**src/rtl/dmem_arbiter.sv**
```systemverilog
// dmem_arbiter: shares one big-endian, byte-addressed data-memory port
// between requester 0 (pipeline MEM stage) and requester 1 (loader/debug).
// One access at a time: IDLE -> ACCESS -> DONE -> IDLE, round-robin on ties.
// Misaligned or out-of-range word accesses are flagged and never reach memory.
//
// Ports:
//   clk, rst_n                     clock, synchronous active-low reset
//   rN_req/we/addr/wdata (N=0,1)   request, held until rN_gnt
//   rN_gnt                         one-cycle pulse in the ACCESS cycle
//   rN_done/err/rdata              completion pulse, error flag, read data
//   mem_addr/wdata/we/re           memory port (driven only during ACCESS)
//   mem_rdata                      combinational read data from memory
//   busy                           high whenever the FSM is not IDLE
module dmem_arbiter #(
  parameter int ADDR_W    = 32,
  parameter int DATA_W    = 32,
  parameter int MEM_BYTES = 256
) (
  input  logic              clk,
  input  logic              rst_n,
  input  logic              r0_req,
  input  logic              r0_we,
  input  logic [ADDR_W-1:0] r0_addr,
  input  logic [DATA_W-1:0] r0_wdata,
  output logic              r0_gnt,
  output logic              r0_done,
  output logic [DATA_W-1:0] r0_rdata,
  output logic              r0_err,
  input  logic              r1_req,
  input  logic              r1_we,
  input  logic [ADDR_W-1:0] r1_addr,
  input  logic [DATA_W-1:0] r1_wdata,
  output logic              r1_gnt,
  output logic              r1_done,
  output logic [DATA_W-1:0] r1_rdata,
  output logic              r1_err,
  output logic [ADDR_W-1:0] mem_addr,
  output logic [DATA_W-1:0] mem_wdata,
  output logic              mem_we,
  output logic              mem_re,
  input  logic [DATA_W-1:0] mem_rdata,
  output logic              busy
);

  typedef enum logic [1:0] {IDLE, ACCESS, DONE} state_t;

  // Highest legal word address; compared unsigned at full width so large
  // addresses never wrap into range.
  localparam logic [ADDR_W-1:0] MAX_ADDR = ADDR_W'(MEM_BYTES - 4);

  state_t            state_q, state_d;
  logic              last_q, last_d;   // requester granted most recently
  logic              win_q, win_d;     // requester owning the current access
  logic              we_q, we_d;
  logic              err_q, err_d;
  logic [ADDR_W-1:0] addr_q, addr_d;
  logic [DATA_W-1:0] wdata_q, wdata_d;
  logic [DATA_W-1:0] rdata0_q, rdata0_d;
  logic [DATA_W-1:0] rdata1_q, rdata1_d;

  logic              pick;
  logic              sel_we, sel_err;
  logic [ADDR_W-1:0] sel_addr;
  logic [DATA_W-1:0] sel_wdata;
  logic              acc, dn;

  // Winner: a lone requester wins; on a tie the one not served last wins.
  always_comb begin
    pick      = (r0_req && r1_req) ? ~last_q : (r1_req && !r0_req);
    sel_we    = pick ? r1_we    : r0_we;
    sel_addr  = pick ? r1_addr  : r0_addr;
    sel_wdata = pick ? r1_wdata : r0_wdata;
    sel_err   = (sel_addr[1:0] != 2'b00) || (sel_addr > MAX_ADDR);
  end

  assign acc = (state_q == ACCESS);
  assign dn  = (state_q == DONE);

  always_comb begin
    state_d  = state_q;
    last_d   = last_q;
    win_d    = win_q;
    we_d     = we_q;
    err_d    = err_q;
    addr_d   = addr_q;
    wdata_d  = wdata_q;
    rdata0_d = rdata0_q;
    rdata1_d = rdata1_q;
    case (state_q)
      IDLE: begin
        if (r0_req || r1_req) begin
          state_d = ACCESS;
          win_d   = pick;
          we_d    = sel_we;
          addr_d  = sel_addr;
          wdata_d = sel_wdata;
          err_d   = sel_err;
        end
      end
      ACCESS: begin
        state_d = DONE;
        // Writes and errored accesses capture 0 so stale data never leaks.
        if (win_q) rdata1_d = mem_re ? mem_rdata : '0;
        else       rdata0_d = mem_re ? mem_rdata : '0;
      end
      DONE: begin
        state_d = IDLE;
        last_d  = win_q;
      end
      default: state_d = IDLE;
    endcase
  end

  always_ff @(posedge clk) begin
    if (!rst_n) begin
      state_q  <= IDLE;
      last_q   <= 1'b1;
      win_q    <= 1'b0;
      we_q     <= 1'b0;
      err_q    <= 1'b0;
      addr_q   <= '0;
      wdata_q  <= '0;
      rdata0_q <= '0;
      rdata1_q <= '0;
    end else begin
      state_q  <= state_d;
      last_q   <= last_d;
      win_q    <= win_d;
      we_q     <= we_d;
      err_q    <= err_d;
      addr_q   <= addr_d;
      wdata_q  <= wdata_d;
      rdata0_q <= rdata0_d;
      rdata1_q <= rdata1_d;
    end
  end

  assign r0_gnt   = acc & ~win_q;
  assign r1_gnt   = acc &  win_q;
  assign r0_done  = dn  & ~win_q;
  assign r1_done  = dn  &  win_q;
  assign r0_err   = dn  & ~win_q & err_q;
  assign r1_err   = dn  &  win_q & err_q;
  assign r0_rdata = rdata0_q;
  assign r1_rdata = rdata1_q;

  // Enables are gated by rst_n so a reset landing in ACCESS cancels the
  // memory operation in that same cycle.
  assign mem_we    = rst_n & acc & ~err_q &  we_q;
  assign mem_re    = rst_n & acc & ~err_q & ~we_q;
  assign mem_addr  = acc ? addr_q  : '0;
  assign mem_wdata = acc ? wdata_q : '0;
  assign busy      = (state_q != IDLE);

endmodule

```
**config.mk**
```make
export PLATFORM = asap7
export DESIGN_NAME = dmem_arbiter
export DESIGN_NICKNAME = d
export VERILOG_FILES = /design/src/rtl/dmem_arbiter.sv
export SDC_FILE = /design/constraint.sdc
export NUM_CORES = 1
export LEC_CHECK = 0
export ABC_AREA = 1
export BUFFER_PORTS_ARGS = -buffer_cell BUFx3_ASAP7_75t_R
export CORE_MARGIN = 1
export CORE_UTILIZATION = 51
export CORNER = BC
export DETAILED_ROUTE_END_ITERATION = 12
export PLACE_DENSITY = 0.8
export SLEW_MARGIN = 15
export SYNTH_ARGS = -nofsm -noshare
export SYNTH_HDL_FRONTEND = slang
export SYNTH_SLANG_ARGS = --single-unit
```
**constraint.sdc**
```tcl
# times in ps, capacitances in fF
create_clock -name clk -period 230 [get_ports clk]
set_input_delay 46 -clock clk [delete_from_list [all_inputs] [get_ports clk]]
set_output_delay 46 -clock clk [all_outputs]
set_load 1 [all_outputs]
```
==> impl_metrics.xml, run 1 <==
<?xml version="1.0" encoding="UTF-8"?>
<metrics>
  <group name="sta">
    <metric name="final.setup.tns" unit="ps">-9.08</metric>
    <metric name="clock_skew" unit="ps">3.54</metric>
    <metric name="timing.final.hold_violations" unit="">0</metric>
    <metric name="finalMaxSlewViolations" unit="">0</metric>
    <metric name="post-route-min-period" unit="ps">232</metric>
    <metric name="finalSetupViolations" unit="">10</metric>
    <metric name="worst_slack" unit="ps">-1.63</metric>
    <metric name="min_period_over_period" unit="%">101</metric>
    <metric name="rsz0062_at_grt" unit="">true</metric>
    <metric name="relSlewSlack" unit="%">75.3</metric>
    <metric name="f_max" unit="GHz">4.32</metric>
    <metric name="tightestPinTransition" unit="ps">78.9</metric>
  </group>
  <group name="cts">
    <metric name="cts-buffers-inserted" unit="">17</metric>
    <metric name="root_buffer" unit="">BUFx4_ASAP7_75t_R</metric>
    <metric name="clock_pin_transition_on_the_worst_setup_and_hold_timing_paths" unit="ps">14</metric>
    <metric name="cts-root-to-sink-buffers" unit="">2</metric>
    <metric name="clk-insertion-delay-late" unit="ps">62</metric>
    <metric name="tritoncts_num_sinks" unit="">134</metric>
    <metric name="clock_tree_from_tritoncts" unit="">done</metric>
    <metric name="cts_max_level" unit="">4</metric>
  </group>
  <group name="run">
    <metric name="number_of_max_cap_violations" unit="">0</metric>
  </group>
  <group name="critical_path">
    <metric name="critical_path.max_stage_delay" unit="ps">50</metric>
    <metric name="cp_slowest_cell" unit="">DFFHQNx2_ASAP7_75t_R</metric>
    <metric name="worstSetupEndpointType" unit="">output port</metric>
    <metric name="crit_path_cell_trace" unit="">BUFx12f, INVx5, AND3x4, AND2x4, BUFx6f</metric>
    <metric name="r2r_startpoint" unit="">state_q[1]</metric>
    <metric name="crit_type" unit="">register to output port</metric>
    <metric name="worstReg2RegEnd" unit="">wdata_q[4]</metric>
    <metric name="cp-start-kind" unit="">register</metric>
    <metric name="crit_path_max_fanout" unit="">6</metric>
    <metric name="required_time_of_the_critical_path" unit="ps">184</metric>
    <metric name="r2r_setup_slack" unit="ps">5</metric>
    <metric name="worstPathArrival" unit="ps">186</metric>
    <metric name="worstRegToRegCells" unit="">9</metric>
  </group>
  <group name="placed_design">
    <metric name="detailedPlace.worstSlack" unit="ps">25.4</metric>
    <metric name="placement.io_buffers" unit="">302</metric>
    <metric name="gpl.final_weighted_congestion" unit="">0.568</metric>
    <metric name="dp_hpwl" unit="µm">1970</metric>
  </group>
  <group name="synth">
    <metric name="syn_area_per_cell" unit="µm²">0.112</metric>
    <metric name="synth.ff_latch_count" unit="">134</metric>
    <metric name="yosysWarningCount" unit="">1</metric>
    <metric name="syn_inst" unit="">932</metric>
    <metric name="yosysSeqAreaShare" unit="%">37.5</metric>
    <metric name="synthesized_nets" unit="">1098</metric>
    <metric name="yosys_cell_types" unit="">21</metric>
    <metric name="synthesis.area" unit="µm²">104</metric>
  </group>
  <group name="detailed_routing">
    <metric name="wirelength" unit="µm">2660</metric>
    <metric name="dr.first_iter.drc_count" unit="">163</metric>
    <metric name="detail_route.first_pass.iterations" unit="">4</metric>
    <metric name="wl_m3" unit="µm">1150</metric>
    <metric name="m2_length" unit="µm">883</metric>
    <metric name="detailroute.via_count" unit="">8789</metric>
    <metric name="m4_length" unit="µm">414</metric>
    <metric name="avgRoutedWirePerCell" unit="µm">1.94</metric>
    <metric name="drc" unit="">0</metric>
    <metric name="drtAntennaViolNets" unit="">0</metric>
    <metric name="route.detailed.vias_per_inst" unit="">6.43</metric>
  </group>
  <group name="worst_hold_path">
    <metric name="timing.hold.worst.start" unit="">mem_rdata[20]</metric>
    <metric name="path_class_of_the_lowest_slack_min_delay_path" unit="">primary input to register</metric>
    <metric name="timing.hold.worst_path_depth" unit="">3</metric>
    <metric name="min_to" unit="">r1_rdata[20]</metric>
  </group>
  <group name="finish">
    <metric name="fraction_of_layout_instances_using_a_drive_strength_above_1" unit="%">35.0</metric>
    <metric name="most-common-layout-cells" unit="">327 x BUFx3_ASAP7_75t_R, 168 x INVx1_ASAP7_75t_R, 161 x AO21x1_ASAP7_75t_R</metric>
    <metric name="utilization" unit="%">71.0</metric>
    <metric name="area.growth.synth_to_final" unit="%">36.3</metric>
    <metric name="finalNetCount" unit="">1416</metric>
    <metric name="layout.cells.most_common" unit="">BUFx3_ASAP7_75t_R</metric>
    <metric name="n_fill_cell" unit="">1071</metric>
    <metric name="number_of_diodes_added_for_antenna_fixing" unit="">0</metric>
  </group>
  <group name="global_routing">
    <metric name="grt_pass1_wl" unit="µm">4110</metric>
    <metric name="grt-ovfl-total" unit="">0</metric>
    <metric name="grt.total_usage" unit="%">12.1</metric>
    <metric name="grt_max_degree" unit="">44</metric>
    <metric name="first_global_vias" unit="">8433</metric>
  </group>
  <group name="outcome">
    <metric name="violations" unit="">setup timing</metric>
    <metric name="run_status" unit="">finished with violations</metric>
  </group>
  <group name="floorplan">
    <metric name="num_rows" unit="">52</metric>
    <metric name="dieArea" unit="µm²">266</metric>
    <metric name="ioPinCount" unit="">303</metric>
    <metric name="die_height" unit="µm">16.3</metric>
    <metric name="start_util" unit="%">52.1</metric>
    <metric name="placeable_core_area" unit="µm²">200</metric>
    <metric name="dieWidth" unit="µm">16.3</metric>
  </group>
  <group name="power">
    <metric name="p_per_area" unit="nW/µm²">19300</metric>
    <metric name="cellLeakagePower" unit="nW">93.1</metric>
    <metric name="vdd.ir_drop.worst" unit="µV">6660</metric>
  </group>
</metrics>
power breakdown:
group          internal [mW]  switching (mW)  total [mW]
clock                  0.577           0.449        1.03
sequential             0.994          0.0488        1.04
combinational          0.345           0.323       0.668
flip-flops by register name (all words and copies together), names as in the netlist:
signal / count
addr_q: 32
err_q: 1
last_q: 1
r0_rdata: 32
r1_rdata: 32
state_q: 2
wdata_q: 32
we_q: 1
win_q: 1
cell usage after synthesis (all sizes together):
cell type | n | area share (%)
AND2 | 4 | 0.34
NAND2 | 154 | 13
OA21 | 17 | 1.7
NOR2 | 12 | 1.0
OAI21 | 4 | 0.45
DFFHQN | 134 | 37
AO21 | 161 | 14
BUF | 74 | 5.9
INV | 174 | 7.3
AND3 | 110 | 9.3
NOR3 | 1 | 0.15
OA211 | 1 | 0.11
OR3 | 1 | 0.084
NAND3 | 1 | 0.15
AOI21 | 84 | 9.4
metal layers:
layer	share of wire, %	up-vias	GRT usage (%)
M2	33	4403	25.3
M7	0	-	0
M1	-	3576	-
M3	43	624	21.8
M4	16	176	6.63
M6	0	4	0
M5	7.8	6	5.95
critical path, delay by kind of cell (launching register included):
kind	cells	cell delay, ps
buf+inv	3	35
flops	1	50
simple gates	2	35
repair_timing:
item | 4_1_cts | 5_1_grt
endpoints found under the hold margin | 30 | 17
hold buffers | 19 | 10
setup buffers | 9 | 0
gates resized for setup | 36 | 2
endpoints found under the setup margin | 72 | 69
gates cloned | 2 | 0
pin swaps | 1 | 0
cell type report:
| type | instances | area, µm² | area share (%) |
|---|---|---|---|
| timing repair buffer | 373 | 33.5 | 23.6 |
| tap | 104 | 3.03 | 2.14 |
| inverter | 174 | 7.77 | 5.47 |
| clock inverter | 13 | 2.55 | 1.80 |
| clock buffer | 19 | 4.24 | 2.99 |
| multi-input combinational | 550 | 51.8 | 36.5 |
| sequential | 134 | 39.1 | 27.5 |
how the worst max path moves through the flow:
stage,from,end,slack (ps),cells past startpoint
after global routing,state_q[1],mem_wdata[2],-8,4
after detailed placement,state_q[1],wdata_q[4],25,7
after CTS,state_q[0],mem_addr[12],-2,4
after global placement,state_q[1],wdata_q[13],26,7
after floorplan,state_q[0],mem_re,42,5
final,state_q[1],r1_err,-2,5
logic make-up (layout without fill, tap and decap cells):
| family | after synthesis | after routing | share of synthesized area, % |
|---|---|---|---|
| AND/OR/NAND/NOR | 283 | 283 | 24.1 |
| flip-flops | 134 | 134 | 37.5 |
| AO/OA/AOI/OAI | 267 | 267 | 25.1 |
| buffers and inverters | 248 | 579 | 13.3 |
through the flow:
| stage | instances | instance area (µm²) | total power, mW | hold slack, ps |
|---|---|---|---|---|
| after global routing | 1367 | 142 | 2.81 | 0.303 |
| after global placement | 1296 | 131 | 1.70 | 44.8 |
| after floorplan | 932 | 104 | 1.51 | 44.1 |
| after detailed placement | 1296 | 131 | 1.71 | 45.1 |
| after CTS | 1358 | 141 | 2.74 | 0.0497 |
| final | 1367 | 142 | 2.74 | 2.34 |
Note: power is estimated with default switching activity, not from simulation.
==> inputs of run 2 (changes only) <==
==> constraint.sdc (replaced) <==
# times in ps, capacitances in fF
create_clock -name clk -period 230 [get_ports clk]
set_input_delay 46 -clock clk [delete_from_list [all_inputs] [get_ports clk]]
set_output_delay 46 -clock clk [all_outputs]
set_load 2 [all_outputs]
==> run 2 against run 1 <==
Against the previous run: the flow still finishes with violations (setup timing); global-route usage up 0.10 points; first-iteration DRC count up 17%; final cell count about the same; critical endpoint unchanged; critical path depth unchanged; via count about the same; total power up 1.6%; clock power about the same; non-clock buffer count up 1; clock skew up 0.26 ps; utilization up 0.66 points; sequential power about the same; critical path type unchanged.
==> impl_metrics.xml, run 2 (synthesis gave the netlist of run 1 again) <==
<?xml version="1.0" encoding="UTF-8"?>
<metrics>
  <group name="sta">
    <metric name="finalSetupViolations" unit="">56</metric>
    <metric name="relSlewSlack" unit="%">68.2</metric>
    <metric name="finalMaxSlewViolations" unit="">0</metric>
    <metric name="f_max" unit="GHz">4.22</metric>
    <metric name="min_period_over_period" unit="%">103</metric>
    <metric name="timing.final.hold_violations" unit="">0</metric>
    <metric name="post-route-min-period" unit="ps">237</metric>
    <metric name="tightestPinTransition" unit="ps">102</metric>
    <metric name="rsz0062_at_grt" unit="">true</metric>
    <metric name="worst_slack" unit="ps">-6.88</metric>
    <metric name="hold-worst-slack" unit="ps">2.93</metric>
    <metric name="clock_skew" unit="ps">3.80</metric>
    <metric name="final.setup.tns" unit="ps">-253</metric>
  </group>
  <group name="cts">
    <metric name="clock_pin_transition_on_the_worst_setup_and_hold_timing_paths" unit="ps">12</metric>
    <metric name="clk-insertion-delay-late" unit="ps">62</metric>
    <metric name="cts-buffers-inserted" unit="">17</metric>
    <metric name="clock_tree_from_tritoncts" unit="">done</metric>
    <metric name="cts_max_level" unit="">4</metric>
    <metric name="tritoncts_num_sinks" unit="">134</metric>
    <metric name="root_buffer" unit="">BUFx4_ASAP7_75t_R</metric>
    <metric name="cts-root-to-sink-buffers" unit="">2</metric>
  </group>
  <group name="floorplan">
    <metric name="dieArea" unit="µm²">266</metric>
    <metric name="die_height" unit="µm">16.3</metric>
    <metric name="start_util" unit="%">52.1</metric>
    <metric name="ioPinCount" unit="">303</metric>
    <metric name="dieWidth" unit="µm">16.3</metric>
    <metric name="num_rows" unit="">52</metric>
    <metric name="placeable_core_area" unit="µm²">200</metric>
  </group>
  <group name="critical_path">
    <metric name="required_time_of_the_critical_path" unit="ps">184</metric>
    <metric name="critPathTopFamily" unit="">flip-flops</metric>
    <metric name="worstSetupEndpointType" unit="">output port</metric>
    <metric name="cp.buffers_inverters" unit="">3</metric>
    <metric name="critical_path.max_stage_delay" unit="ps">55</metric>
    <metric name="cp_slowest_cell" unit="">DFFHQNx2_ASAP7_75t_R</metric>
    <metric name="cp-start-kind" unit="">register</metric>
    <metric name="crit_path_max_fanout" unit="">5</metric>
    <metric name="crit_type" unit="">register to output port</metric>
    <metric name="r2r_setup_slack" unit="ps">8</metric>
    <metric name="crit_path_cell_trace" unit="">BUFx12f, INVx5, AND3x4, AND2x4, BUFx6f</metric>
    <metric name="worstPathArrival" unit="ps">191</metric>
  </group>
  <group name="finish">
    <metric name="most-common-layout-cells" unit="">315 x BUFx3_ASAP7_75t_R, 168 x INVx1_ASAP7_75t_R, 161 x AO21x1_ASAP7_75t_R</metric>
    <metric name="number_of_diodes_added_for_antenna_fixing" unit="">0</metric>
    <metric name="finalNetCount" unit="">1417</metric>
    <metric name="fraction_of_layout_instances_using_a_drive_strength_above_1" unit="%">35.1</metric>
    <metric name="layout.cells.most_common" unit="">BUFx3_ASAP7_75t_R</metric>
    <metric name="area.growth.synth_to_final" unit="%">37.5</metric>
    <metric name="post-route-cell-area" unit="µm²">143</metric>
  </group>
  <group name="detailed_routing">
    <metric name="drtAntennaViolNets" unit="">0</metric>
    <metric name="drc" unit="">0</metric>
    <metric name="route.detailed.vias_per_inst" unit="">6.43</metric>
    <metric name="detailroute.via_count" unit="">8795</metric>
    <metric name="dr.first_iter.drc_count" unit="">191</metric>
    <metric name="wl_m3" unit="µm">1140</metric>
    <metric name="detail_route.first_pass.iterations" unit="">4</metric>
    <metric name="m4_length" unit="µm">441</metric>
    <metric name="m2_length" unit="µm">917</metric>
    <metric name="avgRoutedWirePerCell" unit="µm">1.97</metric>
    <metric name="wirelength" unit="µm">2700</metric>
  </group>
  <group name="power">
    <metric name="vdd.ir_drop.worst" unit="µV">7120</metric>
    <metric name="report.power.total" unit="mW">2.78</metric>
    <metric name="p_per_area" unit="nW/µm²">19400</metric>
    <metric name="cellLeakagePower" unit="nW">93.9</metric>
  </group>
  <group name="global_routing">
    <metric name="first_global_vias" unit="">8273</metric>
    <metric name="grt-ovfl-total" unit="">0</metric>
    <metric name="grt_max_degree" unit="">50</metric>
    <metric name="grt.total_usage" unit="%">12.2</metric>
    <metric name="grt_pass1_wl" unit="µm">4130</metric>
  </group>
  <group name="worst_hold_path">
    <metric name="path_class_of_the_lowest_slack_min_delay_path" unit="">primary input to register</metric>
  </group>
  <group name="run">
    <metric name="number_of_max_cap_violations" unit="">0</metric>
  </group>
  <group name="placed_design">
    <metric name="dp_hpwl" unit="µm">1930</metric>
    <metric name="gpl.final_weighted_congestion" unit="">0.574</metric>
    <metric name="placement.io_buffers" unit="">302</metric>
    <metric name="detailedPlace.worstSlack" unit="ps">24.3</metric>
    <metric name="detailed_place.area" unit="µm²">131</metric>
  </group>
  <group name="outcome">
    <metric name="run_status" unit="">finished with violations</metric>
    <metric name="violations" unit="">setup timing</metric>
  </group>
</metrics>
run 2: cell types whose count changed in the layout (fill, tap and decap cells not counted), sizes merged:
cell | previous run | this run
CKINVDC | 5 | 9
BUF | 392 | 394
INV | 182 | 177
run 2: path summary, 6_finish.rpt:
check / to / cells past startpoint / start
worst min register to register: r0_rdata[21] / 2 / r0_rdata[21]
worst max register to register: we_q / 9 / state_q[1]
worst max-delay path: r1_err / 5 / state_q[1]
worst min-delay path: r0_rdata[15] / 3 / mem_rdata[15]
run 2: per-stage QoR:
step,instances,utilization [%]
floorplan,932,-
CTS,1354,71.0
global route,1368,71.6
detailed placement,1291,65.2
finish,1368,71.6
global placement,1291,65.2
run 2: where the power goes:
group	total, mW	switching [mW]	internal [mW]
logic	0.692	0.343	0.349
clock network	1.05	0.445	0.602
registers	1.04	0.0487	0.994
run 2: cell type report:
class                           count  area (µm²)
Fill cell                        1056        56.8
Multi-Input combinational cell    550        51.8
Sequential cell                   134        39.1
Timing Repair Buffer              374        34.0
Inverter                          174        7.77
Clock buffer                       20        4.48
Clock inverter                     12        3.21
Tap cell                          104        3.03
run 2: per-layer routing:
metal | up-vias | track usage, % | share of wire (%)
M7 | - | 0 | 0
M6 | 2 | 0 | 0
M5 | 2 | 5.11 | 7.2
M4 | 168 | 7.32 | 16
M3 | 608 | 21.4 | 42
M2 | 4437 | 26.5 | 34
M1 | 3578 | - | -
run 2: what timing repair did:
item	CTS	global route
hold buffers	19	13
pin swaps	3	7
gates cloned	3	1
resized for setup	42	6
endpoints found under the hold margin	28	18
setup endpoints to repair	72	78
setup buffers	9	0
run 2: worst min-delay path, cell delays in order:
cell and delay [ps]:
BUFx3_ASAP7_75t_R 10, NAND2x1_ASAP7_75t_R 12, AOI21x1_ASAP7_75t_R 8
==> inputs of run 3 (changes only) <==
--- a/config.mk
+++ b/config.mk
@@ -7,11 +7,13 @@
 export LEC_CHECK = 0
 export ABC_AREA = 1
 export BUFFER_PORTS_ARGS = -buffer_cell BUFx3_ASAP7_75t_R
+export CELL_PAD_IN_SITES_DETAIL_PLACEMENT = 1
+export CELL_PAD_IN_SITES_GLOBAL_PLACEMENT = 1
 export CORE_MARGIN = 1
-export CORE_UTILIZATION = 51
+export CORE_UTILIZATION = 38
 export CORNER = BC
 export DETAILED_ROUTE_END_ITERATION = 12
-export PLACE_DENSITY = 0.8
+export PLACE_DENSITY = 0.81
 export SLEW_MARGIN = 15
 export SYNTH_ARGS = -nofsm -noshare
 export SYNTH_HDL_FRONTEND = slang
==> run 3 against run 2 <==
Against the previous run: the run still ends with setup timing unresolved; hold slack got worse by 0.50 ps; utilization decreased by 19 points; worst setup slack improved by 0.33 ps; final cell count increased by 0.88%; clock power increased by 9.5%; via count increased by 1.9%; critical path depth decreased by 1; first-iteration DRC count decreased by 27%; flip-flop and latch count unchanged; combinational power increased by 0.9%; sequential share of layout area about the same; maximum frequency increased by 0.14%; largest power group unchanged.
==> impl_metrics.xml, run 3 (synthesis gave the netlist of run 1 again) <==
<?xml version="1.0" encoding="UTF-8"?>
<metrics>
  <group name="placed_design">
    <metric name="dp.cells" unit="">1311</metric>
    <metric name="placement.io_buffers" unit="">302</metric>
    <metric name="dp_hpwl" unit="µm">2210</metric>
    <metric name="gpl.final_weighted_congestion" unit="">0.541</metric>
  </group>
  <group name="finish">
    <metric name="multi_input_gate_area_in_the_final_layout" unit="µm²">51.9</metric>
    <metric name="most-common-layout-cells" unit="">318 x BUFx3_ASAP7_75t_R, 168 x INVx1_ASAP7_75t_R, 161 x AO21x1_ASAP7_75t_R</metric>
    <metric name="layout.cells.most_common" unit="">BUFx3_ASAP7_75t_R</metric>
    <metric name="number_of_diodes_added_for_antenna_fixing" unit="">0</metric>
    <metric name="area.growth.synth_to_final" unit="%">37.7</metric>
    <metric name="finalNetCount" unit="">1411</metric>
    <metric name="final-instance-count-excl-fill" unit="">1380</metric>
    <metric name="n_fill_cell" unit="">2016</metric>
    <metric name="seq_area" unit="µm²">39.1</metric>
    <metric name="fraction_of_layout_instances_using_a_drive_strength_above_1" unit="%">34.7</metric>
  </group>
  <group name="floorplan">
    <metric name="dieWidth" unit="µm">18.6</metric>
    <metric name="placeable_core_area" unit="µm²">272</metric>
    <metric name="die_height" unit="µm">18.6</metric>
    <metric name="ioPinCount" unit="">303</metric>
    <metric name="start_util" unit="%">38.3</metric>
    <metric name="num_rows" unit="">61</metric>
    <metric name="dieArea" unit="µm²">345</metric>
  </group>
  <group name="outcome">
    <metric name="violations" unit="">setup timing</metric>
    <metric name="run_status" unit="">finished with violations</metric>
  </group>
  <group name="critical_path">
    <metric name="worstSetupEndpointType" unit="">output port</metric>
    <metric name="worstRegToRegCells" unit="">8</metric>
    <metric name="crit_type" unit="">register to output port</metric>
    <metric name="critical_path_cell_count" unit="">4</metric>
    <metric name="worstPathArrival" unit="ps">191</metric>
    <metric name="crit_path_max_fanout" unit="">16</metric>
    <metric name="cp-start-kind" unit="">register</metric>
    <metric name="crit_path_start" unit="">state_q[0]</metric>
    <metric name="critPathTopFamily" unit="">buffers and inverters</metric>
    <metric name="cp.buffers_inverters" unit="">3</metric>
    <metric name="r2r_startpoint" unit="">state_q[1]</metric>
    <metric name="required_time_of_the_critical_path" unit="ps">184</metric>
    <metric name="crit_path_cell_trace" unit="">INVx3, BUFx16f, AND3x1, BUFx3</metric>
    <metric name="cp_slowest_cell" unit="">DFFHQNx1_ASAP7_75t_R</metric>
    <metric name="critical_path.max_stage_delay" unit="ps">44</metric>
  </group>
  <group name="worst_hold_path">
    <metric name="path_class_of_the_lowest_slack_min_delay_path" unit="">primary input to register</metric>
    <metric name="timing.hold.worst.start" unit="">mem_rdata[16]</metric>
    <metric name="timing.hold.worst_path_depth" unit="">3</metric>
  </group>
  <group name="sta">
    <metric name="finalSetupViolations" unit="">66</metric>
    <metric name="min_period_over_period" unit="%">103</metric>
    <metric name="relSlewSlack" unit="%">72.3</metric>
    <metric name="rsz0062_at_grt" unit="">true</metric>
    <metric name="f_max" unit="GHz">4.23</metric>
    <metric name="tightestPinTransition" unit="ps">88.6</metric>
    <metric name="finalMaxSlewViolations" unit="">0</metric>
    <metric name="final.setup.tns" unit="ps">-246</metric>
    <metric name="post-route-min-period" unit="ps">237</metric>
    <metric name="clock_skew" unit="ps">3.83</metric>
    <metric name="timing.final.hold_violations" unit="">0</metric>
    <metric name="worst_slack" unit="ps">-6.55</metric>
    <metric name="hold-worst-slack" unit="ps">2.44</metric>
  </group>
  <group name="detailed_routing">
    <metric name="wl_m3" unit="µm">1360</metric>
    <metric name="drtAntennaViolNets" unit="">0</metric>
    <metric name="detail_route.first_pass.iterations" unit="">2</metric>
    <metric name="m4_length" unit="µm">362</metric>
    <metric name="avgRoutedWirePerCell" unit="µm">2.22</metric>
    <metric name="drc" unit="">0</metric>
    <metric name="route.detailed.vias_per_inst" unit="">6.50</metric>
    <metric name="wirelength" unit="µm">3060</metric>
    <metric name="m2_length" unit="µm">1170</metric>
    <metric name="dr.first_iter.drc_count" unit="">140</metric>
    <metric name="detailroute.via_count" unit="">8965</metric>
  </group>
  <group name="power">
    <metric name="report.power.total" unit="mW">2.89</metric>
    <metric name="seqPwrFrac" unit="%">36.1</metric>
    <metric name="power.combinational.fraction" unit="%">24.2</metric>
    <metric name="switching_share" unit="%">29.7</metric>
    <metric name="clock_power_share" unit="%">39.7</metric>
    <metric name="cellLeakagePower" unit="nW">94.2</metric>
    <metric name="p_per_area" unit="nW/µm²">20100</metric>
    <metric name="p_sw" unit="mW">0.856</metric>
    <metric name="p_int" unit="mW">2.03</metric>
    <metric name="vdd.ir_drop.worst" unit="µV">8810</metric>
  </group>
  <group name="cts">
    <metric name="cts_max_level" unit="">4</metric>
    <metric name="root_buffer" unit="">BUFx4_ASAP7_75t_R</metric>
    <metric name="clock_tree_from_tritoncts" unit="">done</metric>
    <metric name="cts-root-to-sink-buffers" unit="">2</metric>
    <metric name="clk-insertion-delay-late" unit="ps">62</metric>
    <metric name="cts-buffers-inserted" unit="">17</metric>
    <metric name="tritoncts_num_sinks" unit="">134</metric>
    <metric name="clock_pin_transition_on_the_worst_setup_and_hold_timing_paths" unit="ps">14</metric>
  </group>
  <group name="global_routing">
    <metric name="first_global_vias" unit="">8879</metric>
    <metric name="grt.total_usage" unit="%">10.5</metric>
    <metric name="grt_max_degree" unit="">45</metric>
    <metric name="grt_pass1_wl" unit="µm">4600</metric>
    <metric name="grt-ovfl-total" unit="">0</metric>
  </group>
  <group name="run">
    <metric name="number_of_max_cap_violations" unit="">0</metric>
  </group>
</metrics>
-- run 3: changes by cell type in the layout (fill, tap and decap cells not counted), sizes merged --
cell / previous run / this run
INV: 177 / 180
CKINVDC: 9 / 5
BUF: 394 / 389
-- run 3: power groups by stage --
stage | registers [mW] | clock network, mW | logic [mW]
2_1_floorplan | 1.06 | 0 | 0.468
3_3_place_gp | 1.07 | 0 | 0.662
3_5_place_dp | 1.07 | 0 | 0.666
4_1_cts | 1.04 | 1.16 | 0.694
5_1_grt | 1.05 | 1.18 | 0.732
6_report | 1.04 | 1.15 | 0.698
-- run 3: cell type report --
type | count | share of cell area [%]
inverters | 174 | 5.40
clock inverters | 11 | 1.66
well taps | 122 | 2.48
multi-input cells | 550 | 36.2
repair buffers | 368 | 23.5
clock buffers | 21 | 3.57
flip-flops and latches | 134 | 27.2
-- run 3: path summary, 6_finish.rpt --
check	end	slack, ps
min reg2reg	addr_q[22]	46
min	r1_rdata[16]	2
max reg2reg	wdata_q[16]	9
max	mem_wdata[27]	-7
-- run 3: per-layer routing --
metal | track usage [%] | vias up | share of wire (%)
M1 | - | 3566 | -
M6 | 0 | 0 | 0
M4 | 5.16 | 177 | 12
M3 | 19.9 | 552 | 45
M5 | 3.63 | 0 | 5.2
M7 | 0 | - | 0
M2 | 22.8 | 4670 | 38
-- run 3: tightest hold or removal path: cells and delay by family --
family,cells,cell delay [ps]
buffers and inverters,1,10
and+or+nand+nor,1,12
AOI/OAI and AO/OA,1,8
-- run 3: metrics by stage --
| stage | cell area (µm²) | setup WS, ps | utilization, % |
|---|---|---|---|
| after floorplan | 104 | 41.0 | - |
| after global placement | 131 | 25.4 | 48.2 |
| after detailed placement | 131 | 22.3 | 48.2 |
| after CTS | 142 | -5.10 | 52.3 |
| after global routing | 143 | -13.4 | 52.7 |
| final | 143 | -6.55 | 52.7 |
-- run 3: what timing repair did --
action                                  CTS  global route
hold buffers                             12            13
endpoints found under the setup margin   69            72
endpoints found under the hold margin    20            22
pin swaps                                 3             1
cloned                                    2             2
setup buffers                             8             2
resized for setup                        44             5
